[src/rtl/pio_irq_service_master.sv]
// Avalon-MM initiator for one PIO responder: initialises it, services its
// irq, publishes captured edges as events, and forwards fabric write commands.
module pio_irq_service_master #(
  parameter int               WIDTH         = 8,
  parameter logic [WIDTH-1:0] DIR_INIT      = '0,
  parameter logic [WIDTH-1:0] IRQ_MASK_INIT = WIDTH'(8'hFF),
  parameter int               READ_LATENCY  = 1
) (
  input  logic             clk,
  input  logic             reset_n,
  input  logic             irq_in,
  input  logic             cmd_valid,
  output logic             cmd_ready,
  input  logic [1:0]       cmd_op,
  input  logic [WIDTH-1:0] cmd_data,
  output logic             evt_valid,
  input  logic             evt_ready,
  output logic [WIDTH-1:0] evt_bits,
  output logic             evt_overflow,
  output logic [2:0]       avm_address,
  output logic             avm_chipselect,
  output logic             avm_write_n,
  output logic [31:0]      avm_writedata,
  input  logic [31:0]      avm_readdata,
  output logic             busy
);

  typedef enum logic [2:0] {
    INIT_DIR,
    INIT_MASK,
    IDLE,
    CMD_WR,
    RD_ADDR,
    RD_WAIT,
    CLR_WR
  } state_t;

  localparam logic [31:0] RD_MASK = 32'({WIDTH{1'b1}});
  localparam logic [15:0] WAIT_LAST = 16'(READ_LATENCY - 1);

  state_t           state;
  logic             init_go;
  logic             last_irq;
  logic [15:0]      wait_cnt;
  logic [WIDTH-1:0] capture;
  logic [31:0]      rd_masked;
  logic             take_irq;
  logic             post;
  logic             evt_hs;

  function automatic logic [2:0] op_addr(input logic [1:0] op);
    unique case (op)
      2'b00:   op_addr = 3'd0;
      2'b01:   op_addr = 3'd4;
      2'b10:   op_addr = 3'd5;
      default: op_addr = 3'd1;
    endcase
  endfunction

  // Bits above WIDTH never reach the PIO or the event stream.
  assign rd_masked = avm_readdata & RD_MASK;

  // A command that lost to the previous service gets the next slot.
  assign take_irq  = irq_in && !(last_irq && cmd_valid);
  assign cmd_ready = (state == IDLE) && !take_irq;
  assign busy      = (state != IDLE);
  assign post      = (state == CLR_WR);
  assign evt_hs    = evt_valid && evt_ready;

  // Sequencer; bus outputs are loaded together with the state they belong to.
  always_ff @(posedge clk or negedge reset_n) begin
    if (!reset_n) begin
      state          <= INIT_DIR;
      init_go        <= 1'b0;
      last_irq       <= 1'b0;
      wait_cnt       <= '0;
      capture        <= '0;
      avm_chipselect <= 1'b0;
      avm_write_n    <= 1'b1;
      avm_address    <= '0;
      avm_writedata  <= '0;
    end else begin
      avm_chipselect <= 1'b0;
      avm_write_n    <= 1'b1;
      unique case (state)
        INIT_DIR: begin
          if (!init_go) begin
            init_go        <= 1'b1;
            avm_chipselect <= 1'b1;
            avm_write_n    <= 1'b0;
            avm_address    <= 3'd1;
            avm_writedata  <= 32'(DIR_INIT);
          end else begin
            state          <= INIT_MASK;
            avm_chipselect <= 1'b1;
            avm_write_n    <= 1'b0;
            avm_address    <= 3'd2;
            avm_writedata  <= 32'(IRQ_MASK_INIT);
          end
        end
        INIT_MASK: state <= IDLE;
        IDLE: begin
          if (take_irq) begin
            state          <= RD_ADDR;
            avm_chipselect <= 1'b1;
            avm_address    <= 3'd3;
          end else if (cmd_valid) begin
            state          <= CMD_WR;
            avm_chipselect <= 1'b1;
            avm_write_n    <= 1'b0;
            avm_address    <= op_addr(cmd_op);
            avm_writedata  <= 32'(cmd_data);
          end
        end
        CMD_WR: begin
          last_irq <= 1'b0;
          state    <= IDLE;
        end
        RD_ADDR: begin
          wait_cnt <= '0;
          state    <= RD_WAIT;
        end
        RD_WAIT: begin
          if (wait_cnt == WAIT_LAST) begin
            capture <= rd_masked[WIDTH-1:0];
            if (rd_masked == '0) begin
              state <= IDLE;
            end else begin
              state          <= CLR_WR;
              avm_chipselect <= 1'b1;
              avm_write_n    <= 1'b0;
              avm_address    <= 3'd3;
              avm_writedata  <= rd_masked;
            end
          end else begin
            wait_cnt <= wait_cnt + 16'd1;
          end
        end
        CLR_WR: begin
          last_irq <= 1'b1;
          state    <= IDLE;
        end
        default: state <= IDLE;
      endcase
    end
  end

  // One-entry event buffer; merges services while the consumer stalls.
  always_ff @(posedge clk or negedge reset_n) begin
    if (!reset_n) begin
      evt_valid    <= 1'b0;
      evt_bits     <= '0;
      evt_overflow <= 1'b0;
    end else if (post) begin
      evt_valid <= 1'b1;
      if (evt_valid && !evt_ready) begin
        evt_bits     <= evt_bits | capture;
        evt_overflow <= 1'b1;
      end else begin
        evt_bits     <= capture;
        evt_overflow <= 1'b0;
      end
    end else if (evt_hs) begin
      evt_valid    <= 1'b0;
      evt_bits     <= '0;
      evt_overflow <= 1'b0;
    end
  end

endmodule

[config.mk]
export PLATFORM = asap7
export DESIGN_NAME = pio_irq_service_master
export DESIGN_NICKNAME = d
export VERILOG_FILES = /design/src/rtl/pio_irq_service_master.sv
export SDC_FILE = /design/constraint.sdc
export NUM_CORES = 1
export LEC_CHECK = 0
export BUFFER_PORTS_ARGS = -buffer_cell BUFx2_ASAP7_75t_R
export CAP_MARGIN = 20
export CORE_UTILIZATION = 49
export CORNER = BC
export CTS_BUF_LIST = BUFx4_ASAP7_75t_R
export DETAILED_ROUTE_END_ITERATION = 7
export PLACE_DENSITY = 0.83
export SETUP_SLACK_MARGIN = 30.0
export SLEW_MARGIN = 20
export SYNTH_ARGS = -nofsm -noshare
export SYNTH_HDL_FRONTEND = slang
export SYNTH_SLANG_ARGS = --single-unit
[constraint.sdc]
# times in ps, capacitances in fF
create_clock -name clk -period 220 [get_ports clk]
set_input_delay 22 -clock clk [delete_from_list [all_inputs] [get_ports clk]]
set_output_delay 22 -clock clk [all_outputs]
set_load 1 [all_outputs]
[asap7_excerpts/config.mk]
# Some lines of asap7/config.mk
# The design's config.mk overrides what is set with ?=.
export DONT_USE_CELLS          = *x1p*_ASAP7* *xp*_ASAP7*
export DONT_USE_CELLS          += SDF* ICG*
export PLACE_DENSITY ?= 0.60
export MIN_ROUTING_LAYER       ?= M2
export MIN_CLK_ROUTING_LAYER   ?= M4
export MAX_ROUTING_LAYER       ?= M7
[asap7_excerpts/tech.lef]
# Some lines of asap7/lef/asap7_tech_1x_201209.lef
LAYER M2
  TYPE ROUTING ;
  DIRECTION HORIZONTAL ;
  WIDTH 0.018 ;
  PITCH 0.045 0.036 ;
END M2
LAYER M3
  TYPE ROUTING ;
  DIRECTION VERTICAL ;
  PITCH 0.036 ;
  WIDTH 0.018 ;
END M3
LAYER M4
  TYPE ROUTING ;
  DIRECTION HORIZONTAL ;
  PITCH 0.048 ;
  WIDTH 0.024 ;
END M4
LAYER M5
  TYPE ROUTING ;
  DIRECTION VERTICAL ;
  PITCH 0.048 ;
  WIDTH 0.024 ;
END M5
LAYER M6
  TYPE ROUTING ;
  DIRECTION HORIZONTAL ;
  PITCH 0.064 ;
  WIDTH 0.032 ;
END M6
LAYER M7
  TYPE ROUTING ;
  DIRECTION VERTICAL ;
  PITCH 0.064 ;
  WIDTH 0.032 ;
  TYPE ROUTING ;
  DIRECTION VERTICAL ;
END M7
# Some lines of asap7/lef/asap7sc7p5t_28_R_1x_220121a.lef
SITE asap7sc7p5t
  CLASS CORE ;
  SIZE 0.054 BY 0.270 ;
END asap7sc7p5t
[asap7_excerpts/setRC.tcl]
# Some lines of asap7/setRC.tcl
# kohm/um and fF/um, for estimates until the routed wires are extracted.
set_layer_rc -layer M2 -resistance 4.62311E-02 -capacitance 1.84542E-01
set_layer_rc -layer M3 -resistance 3.63251E-02 -capacitance 1.53955E-01
set_layer_rc -layer M4 -resistance 2.03083E-02 -capacitance 1.89434E-01
set_layer_rc -layer M5 -resistance 1.93005E-02 -capacitance 1.71593E-01
set_layer_rc -layer M6 -resistance 1.18619E-02 -capacitance 1.76146E-01
set_layer_rc -layer M7 -resistance 1.25311E-02 -capacitance 1.47030E-01
set_wire_rc -signal -resistance 3.23151E-02 -capacitance 1.73323E-01
set_wire_rc -clock -resistance 5.13971E-02 -capacitance 1.44549E-01
[asap7_excerpts/cells.lib]
/* Excerpt of the cell library that the flow read, with its values unchanged. It holds, for a
   selection of cell families, the type with the most instances after synthesis. It also covers part
   of the worst setup path after synthesis. Delay tables are given for some arcs of that path, cut
   to the rows and columns near its slews and loads. All files have the units and conditions of the
   first. Everything else is left out. */
/* asap7/lib/NLDM/asap7sc7p5t_INVBUF_RVT_FF_nldm_220122.lib.gz */
library (asap7sc7p5t_INVBUF_RVT_FF_nldm_211120) {
  delay_model : table_lookup;
  capacitive_load_unit (1,ff);
  leakage_power_unit : "1pW";
  time_unit : "1ps";
  voltage_unit : "1V";
  input_threshold_pct_fall : 50;
  input_threshold_pct_rise : 50;
  nom_temperature : 0;
  nom_voltage : 0.77;
  output_threshold_pct_fall : 50;
  output_threshold_pct_rise : 50;
  slew_lower_threshold_pct_fall : 10;
  slew_lower_threshold_pct_rise : 10;
  slew_upper_threshold_pct_fall : 90;
  slew_upper_threshold_pct_rise : 90;
  operating_conditions (PVT_0P77V_0C) {
    process : 1;
    temperature : 0;
    voltage : 0.77;
  }
  cell (BUFx2_ASAP7_75t_R) {
    area : 0.0729;
    leakage_power () {
      value : 86.9786;
    }
    pin (Y) {
      direction : output;
      function : "A";
    }
    pin (A) {
      direction : input;
      capacitance : 0.577042;
    }
  }
  cell (INVx1_ASAP7_75t_R) {
    area : 0.04374;
    leakage_power () {
      value : 32.6162;
    }
    pin (Y) {
      direction : output;
      function : "!A";
    }
    pin (A) {
      direction : input;
      capacitance : 0.683716;
    }
  }
}
/* asap7/lib/NLDM/asap7sc7p5t_SIMPLE_RVT_FF_nldm_211120.lib.gz */
library (asap7sc7p5t_SIMPLE_RVT_FF_nldm_250407) {
  lu_table_template (delay_template_7x7) {
    variable_1 : input_net_transition;
    variable_2 : total_output_net_capacitance;
  }
  cell (AND2x4_ASAP7_75t_R) {
    area : 0.1458;
    pin (Y) {
      direction : output;
      function : "(A * B)";
      timing () {
        related_pin : "B";
        timing_sense : positive_unate;
        timing_type : combinational;
        cell_rise (delay_template_7x7) {
          index_1 ("5, 10");
          index_2 ("2.88, 5.76");
          values ( \
            "14.0492, 16.5452", \
            "15.5063, 17.9984" \
          );
        }
      }
    }
    pin (A) {
      direction : input;
      capacitance : 1.12829;
    }
    pin (B) {
      direction : input;
      capacitance : 1.0873;
    }
  }
  cell (OR4x2_ASAP7_75t_R) {
    area : 0.11664;
    pin (Y) {
      direction : output;
      function : "(A) + (B) + (C) + (D)";
      timing () {
        related_pin : "A";
        timing_sense : positive_unate;
        timing_type : combinational;
        cell_fall (delay_template_7x7) {
          index_1 ("10, 20, 40");
          index_2 ("2.88, 5.76, 11.52");
          values ( \
            "32.2239, 37.4677, 46.0599", \
            "34.8224, 40.0703, 48.6542", \
            "40.4556, 45.665, 54.2559" \
          );
        }
      }
    }
    pin (A) {
      direction : input;
      capacitance : 0.656953;
    }
    pin (B) {
      direction : input;
      capacitance : 0.61397;
    }
    pin (C) {
      direction : input;
      capacitance : 0.611683;
    }
    pin (D) {
      direction : input;
      capacitance : 0.629715;
    }
  }
  cell (OR5x1_ASAP7_75t_R) {
    area : 0.11664;
    pin (Y) {
      direction : output;
      function : "(A) + (B) + (C) + (D) + (E)";
      timing () {
        related_pin : "D";
        timing_sense : positive_unate;
        timing_type : combinational;
        cell_fall (delay_template_7x7) {
          index_1 ("10, 20, 40");
          index_2 ("1.44, 2.88, 5.76, 11.52");
          values ( \
            "35.1254, 40.2692, 48.7728, 63.4906", \
            "36.7786, 41.9195, 50.4247, 65.15", \
            "39.5975, 44.7668, 53.2798, 68.0244" \
          );
        }
      }
      timing () {
        related_pin : "E";
        timing_sense : positive_unate;
        timing_type : combinational;
        cell_fall (delay_template_7x7) {
          index_1 ("10, 20, 40");
          index_2 ("1.44, 2.88, 5.76");
          values ( \
            "35.5111, 40.6736, 49.1681", \
            "36.968, 42.1233, 50.6051", \
            "39.3605, 44.5211, 53.0345" \
          );
        }
      }
    }
    pin (A) {
      direction : input;
      capacitance : 0.56734;
    }
    pin (B) {
      direction : input;
      capacitance : 0.522478;
    }
    pin (C) {
      direction : input;
      capacitance : 0.520474;
    }
    pin (D) {
      direction : input;
      capacitance : 0.52088;
    }
    pin (E) {
      direction : input;
      capacitance : 0.561649;
    }
  }
  cell (XOR2x2_ASAP7_75t_R) {
    area : 0.16038;
    pin (Y) {
      direction : output;
      function : "(A * !B) + (!A * B)";
      timing () {
        related_pin : "B";
        timing_sense : non_unate;
        timing_type : combinational;
        cell_rise (delay_template_7x7) {
          index_1 ("20, 40, 80");
          index_2 ("1.44, 2.88");
          values ( \
            "28.3523, 30.9757", \
            "32.7811, 35.3928", \
            "39.2371, 41.8523" \
          );
        }
      }
    }
    pin (A) {
      direction : input;
      capacitance : 0.995826;
    }
    pin (B) {
      direction : input;
      capacitance : 1.08174;
    }
  }
}
/* asap7/lib/NLDM/asap7sc7p5t_SEQ_RVT_FF_nldm_220123.lib */
library (asap7sc7p5t_SEQ_RVT_FF_nldm_220123) {
  lu_table_template (delay_template_7x7) {
    variable_1 : input_net_transition;
    variable_2 : total_output_net_capacitance;
  }
  cell (DFFASRHQNx1_ASAP7_75t_R) {
    area : 0.37908;
    leakage_power () {
      value : 190.671;
    }
    pin (QN) {
      direction : output;
      function : "IQN";
      timing () {
        related_pin : "CLK";
        timing_sense : non_unate;
        timing_type : rising_edge;
        cell_fall (delay_template_7x7) {
          index_1 ("5, 10");
          index_2 ("2.88, 5.76");
          values ( \
            "46.7566, 56.3899", \
            "48.2945, 57.9249" \
          );
        }
      }
    }
    pin (CLK) {
      direction : input;
      capacitance : 0.503152;
    }
    pin (D) {
      direction : input;
      capacitance : 0.623429;
    }
    pin (RESETN) {
      direction : input;
      capacitance : 0.802909;
    }
    pin (SETN) {
      direction : input;
      capacitance : 1.16446;
    }
    ff (IQN,IQNN) {
      clear : "!SETN";
      clocked_on : "CLK";
      next_state : "!D";
      preset : "!RESETN";
    }
  }
}
After elaboration in Yosys (flattened, before gate mapping) --
Cells that the tools add are included.
Storage, ports and cells: register bits 76, logic and storage cells 89, output and inout port bits 49, input port bits 47
Operators by class: reduce and logical (&&, ||, !) cells 21, bitwise gates (word level) 1, equal/unequal tests 15, multiplexer cells 39, $add $sub $neg 1
Operators by type and width (count):
- 2-to-1 mux 32 bit | 4
- one-hot mux 32 bit (3 select lines) | 1
- logical NOT 32 bit | 1
- 2-to-1 mux 8 bit | 4
- one-hot mux 16 bit (2 select lines) | 1
- 2-to-1 mux 3 bit | 9
- one-hot mux 3 bit (3 select lines) | 2
- adder 16 x 1 -> 16 bit, second input constant | 1
- logical NOT 16 bit | 1
- 2-to-1 mux 16 bit | 1
- 2-to-1 mux 1 bit | 12
- != test 2 bit, second input constant | 6
- one-hot mux 3 bit (4 select lines) | 1
- == test 3 bit, second input constant | 3
- bitwise OR 8 bit | 1
- == test 3 x 2 -> 1 bit, second input constant | 2
- one-hot mux 1 bit (3 select lines) | 2
- nonzero test 2 bit | 3
- logical AND 1 bit | 5
- AND reduction 5 bit | 1
- AND reduction 2 bit | 2
- AND reduction 4 bit | 1
- logical NOT 1 bit | 3
- logical NOT 3 bit | 1
- other kinds (9) | 9

Depth between registers and ports, before layout --
depth after elaboration 5, mapped depth 8, gate-level depth less buffers 7

Worst setup path after synthesis --
No wires, ideal clock.
path kind register -> register, from register wait_cnt[0], to register wait_cnt[14], setup time 14.6 ps, path buffers 0, data required time 205.4 ps, slack -9.4 ps, cell stages (with the launch flop) 6, data arrival time 214.9 ps, period minus slack after synthesis 229.4 ps, path through DFFASRHQNx1 > OR4x2 > OR5x1 > OR5x1 > XOR2x2 > AND2x4
Between the ends: word-level cells in the longest chain between the ends 3, elaborated cells on any way between the ends 6, classes of those cells 1 x add/sub; 1 x eq/ne; 2 x mux; 2 x reduce/logical
Ends and longest elaborated chain:
- from (decl) | RTL line 44 | logic [15:0] wait_cnt;
- from (signal assigned) | RTL line 136 | wait_cnt <= wait_cnt + 16'd1;
- adder 16 x 1 -> 16 bit / logical NOT 16 bit (equally long branches) | RTL line 136, 124
- 2-to-1 mux 16 bit / != test 2 bit (equally long branches)
- one-hot mux 16 bit (2 select lines) / AND reduction 2 bit (equally long branches)
Parallel ways exist; a longest one is shown, timed or not. The select of a mux whose other input is x is not followed. A chain may end at the register's enable or synchronous reset.

Worst setup path in the final report --
Ends and elaborated chain as after synthesis.

The excerpt's cells in the synthesized netlist --
Cells by type:
- DFFASRHQNx1 | count 52, area of all instances 19.712 um2
- INVx1 | count 36, area of all instances 1.575 um2
- BUFx2 | count 34, area of all instances 2.479 um2
- OR5x1 | count 4, area of all instances 0.467 um2
- XOR2x2 | count 2, area of all instances 0.321 um2
- AND2x4 | count 1, area of all instances 0.146 um2
- OR4x2 | count 1, area of all instances 0.117 um2
- other types (27) | count 160, area of all instances 16.505 um2
- total | count 290, area of all instances 41.320 um2

Cell delays on the worst setup path before layout --
No wires, ideal clock.
Start of the path: path kind register -> register, clock arrival at the launching flip-flop 0.0 ps
Arc by arc:
- DFFASRHQNx1 | arc CLK->QN, transitions rise->fall, input slew 0.0 ps, fanout 7, load capacitance 4.45 fF, cell delay 50.5 ps
- OR4x2 | arc A->Y, transitions fall->fall, input slew 34.3 ps, fanout 5, load capacitance 4.13 fF, cell delay 41.1 ps
- OR5x1 | arc E->Y, transitions fall->fall, input slew 19.3 ps, fanout 2, load capacitance 1.85 fF, cell delay 38.3 ps
- OR5x1 | arc D->Y, transitions fall->fall, input slew 17.7 ps, fanout 4, load capacitance 3.40 fF, cell delay 43.1 ps
- XOR2x2 | arc B->Y, transitions fall->rise, input slew 25.2 ps, fanout 1, load capacitance 1.09 fF, cell delay 28.9 ps
- AND2x4 | arc B->Y, transitions rise->rise, input slew 8.2 ps, fanout 1, load capacitance 0.62 fF, cell delay 13.0 ps
At the end point: data arrival time 214.9 ps, data required time 205.4 ps, slack -9.4 ps

==> results.py <==
metrics = {
    "outcome": {
        "status": "completed",
    },
    "synth": {
        "synth_area_um2": 41.3,
        "yosys_warnings": 1,
        "yosysUniqueCellTypes": 34,
        "ys_seq_area_frac": 0.477,
        "synth_seq_cells": 52,
        "netlist_instances": 290,
        "syn_area_per_cell_um2": 0.142,
    },
    "placement": {
        "numPortBuffers": 47,
        "hpwl_um": 598,
        "place_ws_ps": 5.69,
        "place_congestion": 0.537,
    },
    "worst_hold_path": {
        "min_path_type": "input pin to asynchronous set/reset pin",
    },
    "global_routing": {
        "grt_util_m2": 0.178,
        "grt_pass1_vias": 2803,
        "grt-ovfl-total": 0,
        "grt_max_degree": 32,
        "grt_busiest_layer": "M2",
        "m3_usage": 0.167,
        "gr-usage-m4": 0.0231,
        "grt_pass1_wl_um": 1310,
        "grt_use_total": 0.0803,
    },
    "floorplanning": {
        "fp.dieArea_um2": 125,
        "initial_utilization": 0.508,
        "num_rows": 33,
        "die_y_um": 11.2,
        "core_um2": 81.3,
        "ios": 96,
        "fp.dieW_um": 11.2,
    },
    "cts": {
        "cts.reportedPaths.clkPinSlew_ps": 25,
        "clock_latency_ps": 44,
        "numCtsBuffers": 5,
        "h-tree-depth": 2,
        "cts_tree": "done",
        "clkSinkCount": 52,
        "cts_root_buffer": "BUFx4",
        "clock_path_buffers": 2,
    },
    "detailed_routing": {
        "drt_iter0_drc": 82,
        "drt_wl_total_um": 855,
        "first_pass_iters": 4,
        "wire_per_inst_um": 1.72,
        "vias": 3180,
        "post-route-drc-count": 0,
        "drtAntennaViolNets": 0,
        "viasPerCell": 6.39,
    },
    "sta": {
        "period_share": 0.948,
        "tightest_slew_ps": 106,
        "finalHoldViolCount": 0,
        "fmax_ghz": 4.79,
        "worst_slack_ps": 11.3,
        "finClkSkew_ps": 3.13,
        "slew_headroom": 0.668,
        "rsz0062_at_grt": "yes",
        "holdWs_ps": 1.54,
        "fin_crit_ps": 209,
        "slew_viol_final": 0,
        "setup_viol": 0,
    },
    "job": {
        "cap_violations": 0,
    },
    "power_and_ir_drop": {
        "peakVddDrop_v": 0.00719,
        "power_density_nw_per_um2": 29400,
        "share_comb_of_total_power": 0.536,
        "internal_power_w": 0.000937,
        "swShare": 0.398,
        "power_frac_seq": 0.340,
        "leakagePower_nw": 27.3,
        "power_switching_w": 0.000619,
        "clockPowerShare": 0.124,
    },
    "final_layout": {
        "nFillCells": 387,
        "drive_above_1_share": 0.352,
        "utilization": 0.651,
        "area_growth_pct": 28.1,
        "mostFrequentLayoutCells": "BUFx2 (57), DFFASRHQNx1 (52), TIEHIx1 (52), BUFx3 (35), INVx1 (34)",
        "antenna_cells": 0,
        "multiInputGateArea_um2": 17.7,
        "layout_commonest_cell": "BUFx2",
        "area.sequential_um2": 19.7,
        "nets": 478,
    },
    "critical_path": {
        "r2r_slack_ps": 11,
        "cp-start-kind": "flop",
        "critPathCaptureType": "flop",
        "r2r_start": "wait_cnt[0]",
        "reg2regPathDepth": 5,
        "worstPathMaxFanout": 4,
        "critical_path.startpoint": "wait_cnt[0]",
        "r2r_end": "wait_cnt[14]",
        "cp_data_required_time_ps": 251,
        "cp_data_arrival_time_ps": 240,
        "worst-setup-path-type": "flop to flop",
    },
}
-- critical path, cell delays in order, from the launching register on --
cell and delay, ps:
DFFASRHQNx1 46, OR4x2 33, OR5x1 30, OR5x1 44, XOR2x2 29, AND2x4 13
-- worst max-delay path by stage --
stage / end / slack, ps / depth (start not counted)
global route: wait_cnt[14] / 9 / 5
CTS: wait_cnt[14] / 12 / 5
global placement: avm_writedata[5] / 7 / 6
detailed placement: avm_writedata[7] / 6 / 6
finish: wait_cnt[14] / 11 / 5
floorplan: wait_cnt[14] / -5 / 5
-- layer usage --
layer / vias to the layer above / routed length, um / part of all wire
M7: - / 0 / 0
M6: 0 / 0 / 0
M5: 0 / 34 / 0.040
M4: 39 / 114 / 0.13
M3: 247 / 428 / 0.50
M2: 1717 / 278 / 0.33
M1: 1177 / - / -
-- power groups by stage --
| stage | registers (W) | logic (W) | clock network [W] |
|---|---|---|---|
| 6_report | 0.000529 | 0.000834 | 0.000192 |
| 5_1_grt | 0.000536 | 0.000868 | 0.000204 |
| 4_1_cts | 0.000529 | 0.000795 | 0.000193 |
| 3_5_place_dp | 0.000542 | 0.000761 | 0 |
| 3_3_place_gp | 0.000541 | 0.000755 | 0 |
| 2_1_floorplan | 0.000527 | 0.000617 | 0 |
-- layout make-up --
| cell class | count | share of cell area |
|---|---|---|
| Clock buffer | 6 | 0.0116 |
| Clock inverter | 2 | 0.00358 |
| Inverter | 37 | 0.0317 |
| Multi-Input combinational cell | 163 | 0.334 |
| Sequential cell | 52 | 0.372 |
| Tap cell | 66 | 0.0364 |
| Tie cell | 76 | 0.0628 |
| Timing Repair Buffer | 96 | 0.147 |
-- metrics by stage --
stage          TNS [ps]  cell area, um2  total power (W)  cells
4_1_cts               0            51.9          0.00152    490
6_report              0            52.9          0.00156    498
3_5_place_dp          0            48.9          0.00130    459
3_3_place_gp          0            48.9          0.00130    459
5_1_grt               0            52.9          0.00161    498
2_1_floorplan     -5.28            44.7          0.00114    364
-- cells by family (layout without fill, tap and decap cells) --
family,count (synthesis),in the layout,synth area share
buffers and inverters,76,141,0.112
xor gates and xnor gates,2,2,0.00776
and+or+nand+nor,81,84,0.186
other,2,76,0.00212
DFF,52,52,0.477
AOI/OAI and AO/OA,77,77,0.216
-- synthesized netlist by cell type --
cell | number | area share
OR3x4 | 3 | 0.0095
OAI21x1 | 7 | 0.020
AO21x1 | 14 | 0.030
NAND2x1 | 22 | 0.047
OR5x1 | 4 | 0.011
OA211x2 | 1 | 0.0028
AND3x1 | 4 | 0.0085
OR4x1 | 6 | 0.015
BUFx3 | 4 | 0.0085
AO32x1 | 1 | 0.0028
NOR2x1 | 7 | 0.015
TIELOx1 | 1 | 0.0011
AO221x1 | 9 | 0.032
AND4x2 | 1 | 0.0028
DFFASRHQNx1 | 52 | 0.48
INVx2 | 1 | 0.0014
INVx1 | 36 | 0.038
OR2x2 | 1 | 0.0021
OA21x2 | 20 | 0.049
BUFx2 | 34 | 0.060
BUFx6f | 1 | 0.0035
OR4x2 | 1 | 0.0028
AND4x1 | 5 | 0.012
OR3x1 | 19 | 0.040
AOI22x1 | 1 | 0.0035
AND2x2 | 5 | 0.011
TIEHIx1 | 1 | 0.0011
AOI21x1 | 12 | 0.034
NOR2x2 | 1 | 0.0035
XOR2x2 | 2 | 0.0078
AND2x4 | 1 | 0.0035
AO22x1 | 1 | 0.0032
AND3x2 | 1 | 0.0025
OAI22x1 | 11 | 0.039
-- registers in the layout, summed over array words and instances, names as in the netlist --
| name | cells |
|---|---|
| init_go | 1 |
| avm_chipselect | 1 |
| wait_cnt | 16 |
| avm_address | 3 |
| capture | 8 |
| avm_write_n | 1 |
| evt_overflow | 1 |
| evt_valid | 1 |
| last_irq | 1 |
| state | 3 |
| evt_bits | 8 |
| avm_writedata | 8 |
-- timing repair --
| item | CTS | global route |
|---|---|---|
| resized for setup | 7 | 8 |
| setup buffers | 10 | 7 |
| hold endpoints to repair | 38 | 0 |
| hold buffers | 11 | 0 |
| endpoints found under the setup margin | 30 | 26 |
| pin swaps | 10 | 8 |
| gates cloned | 2 | 1 |
No activity file was read; power rests on OpenSTA's default activity.
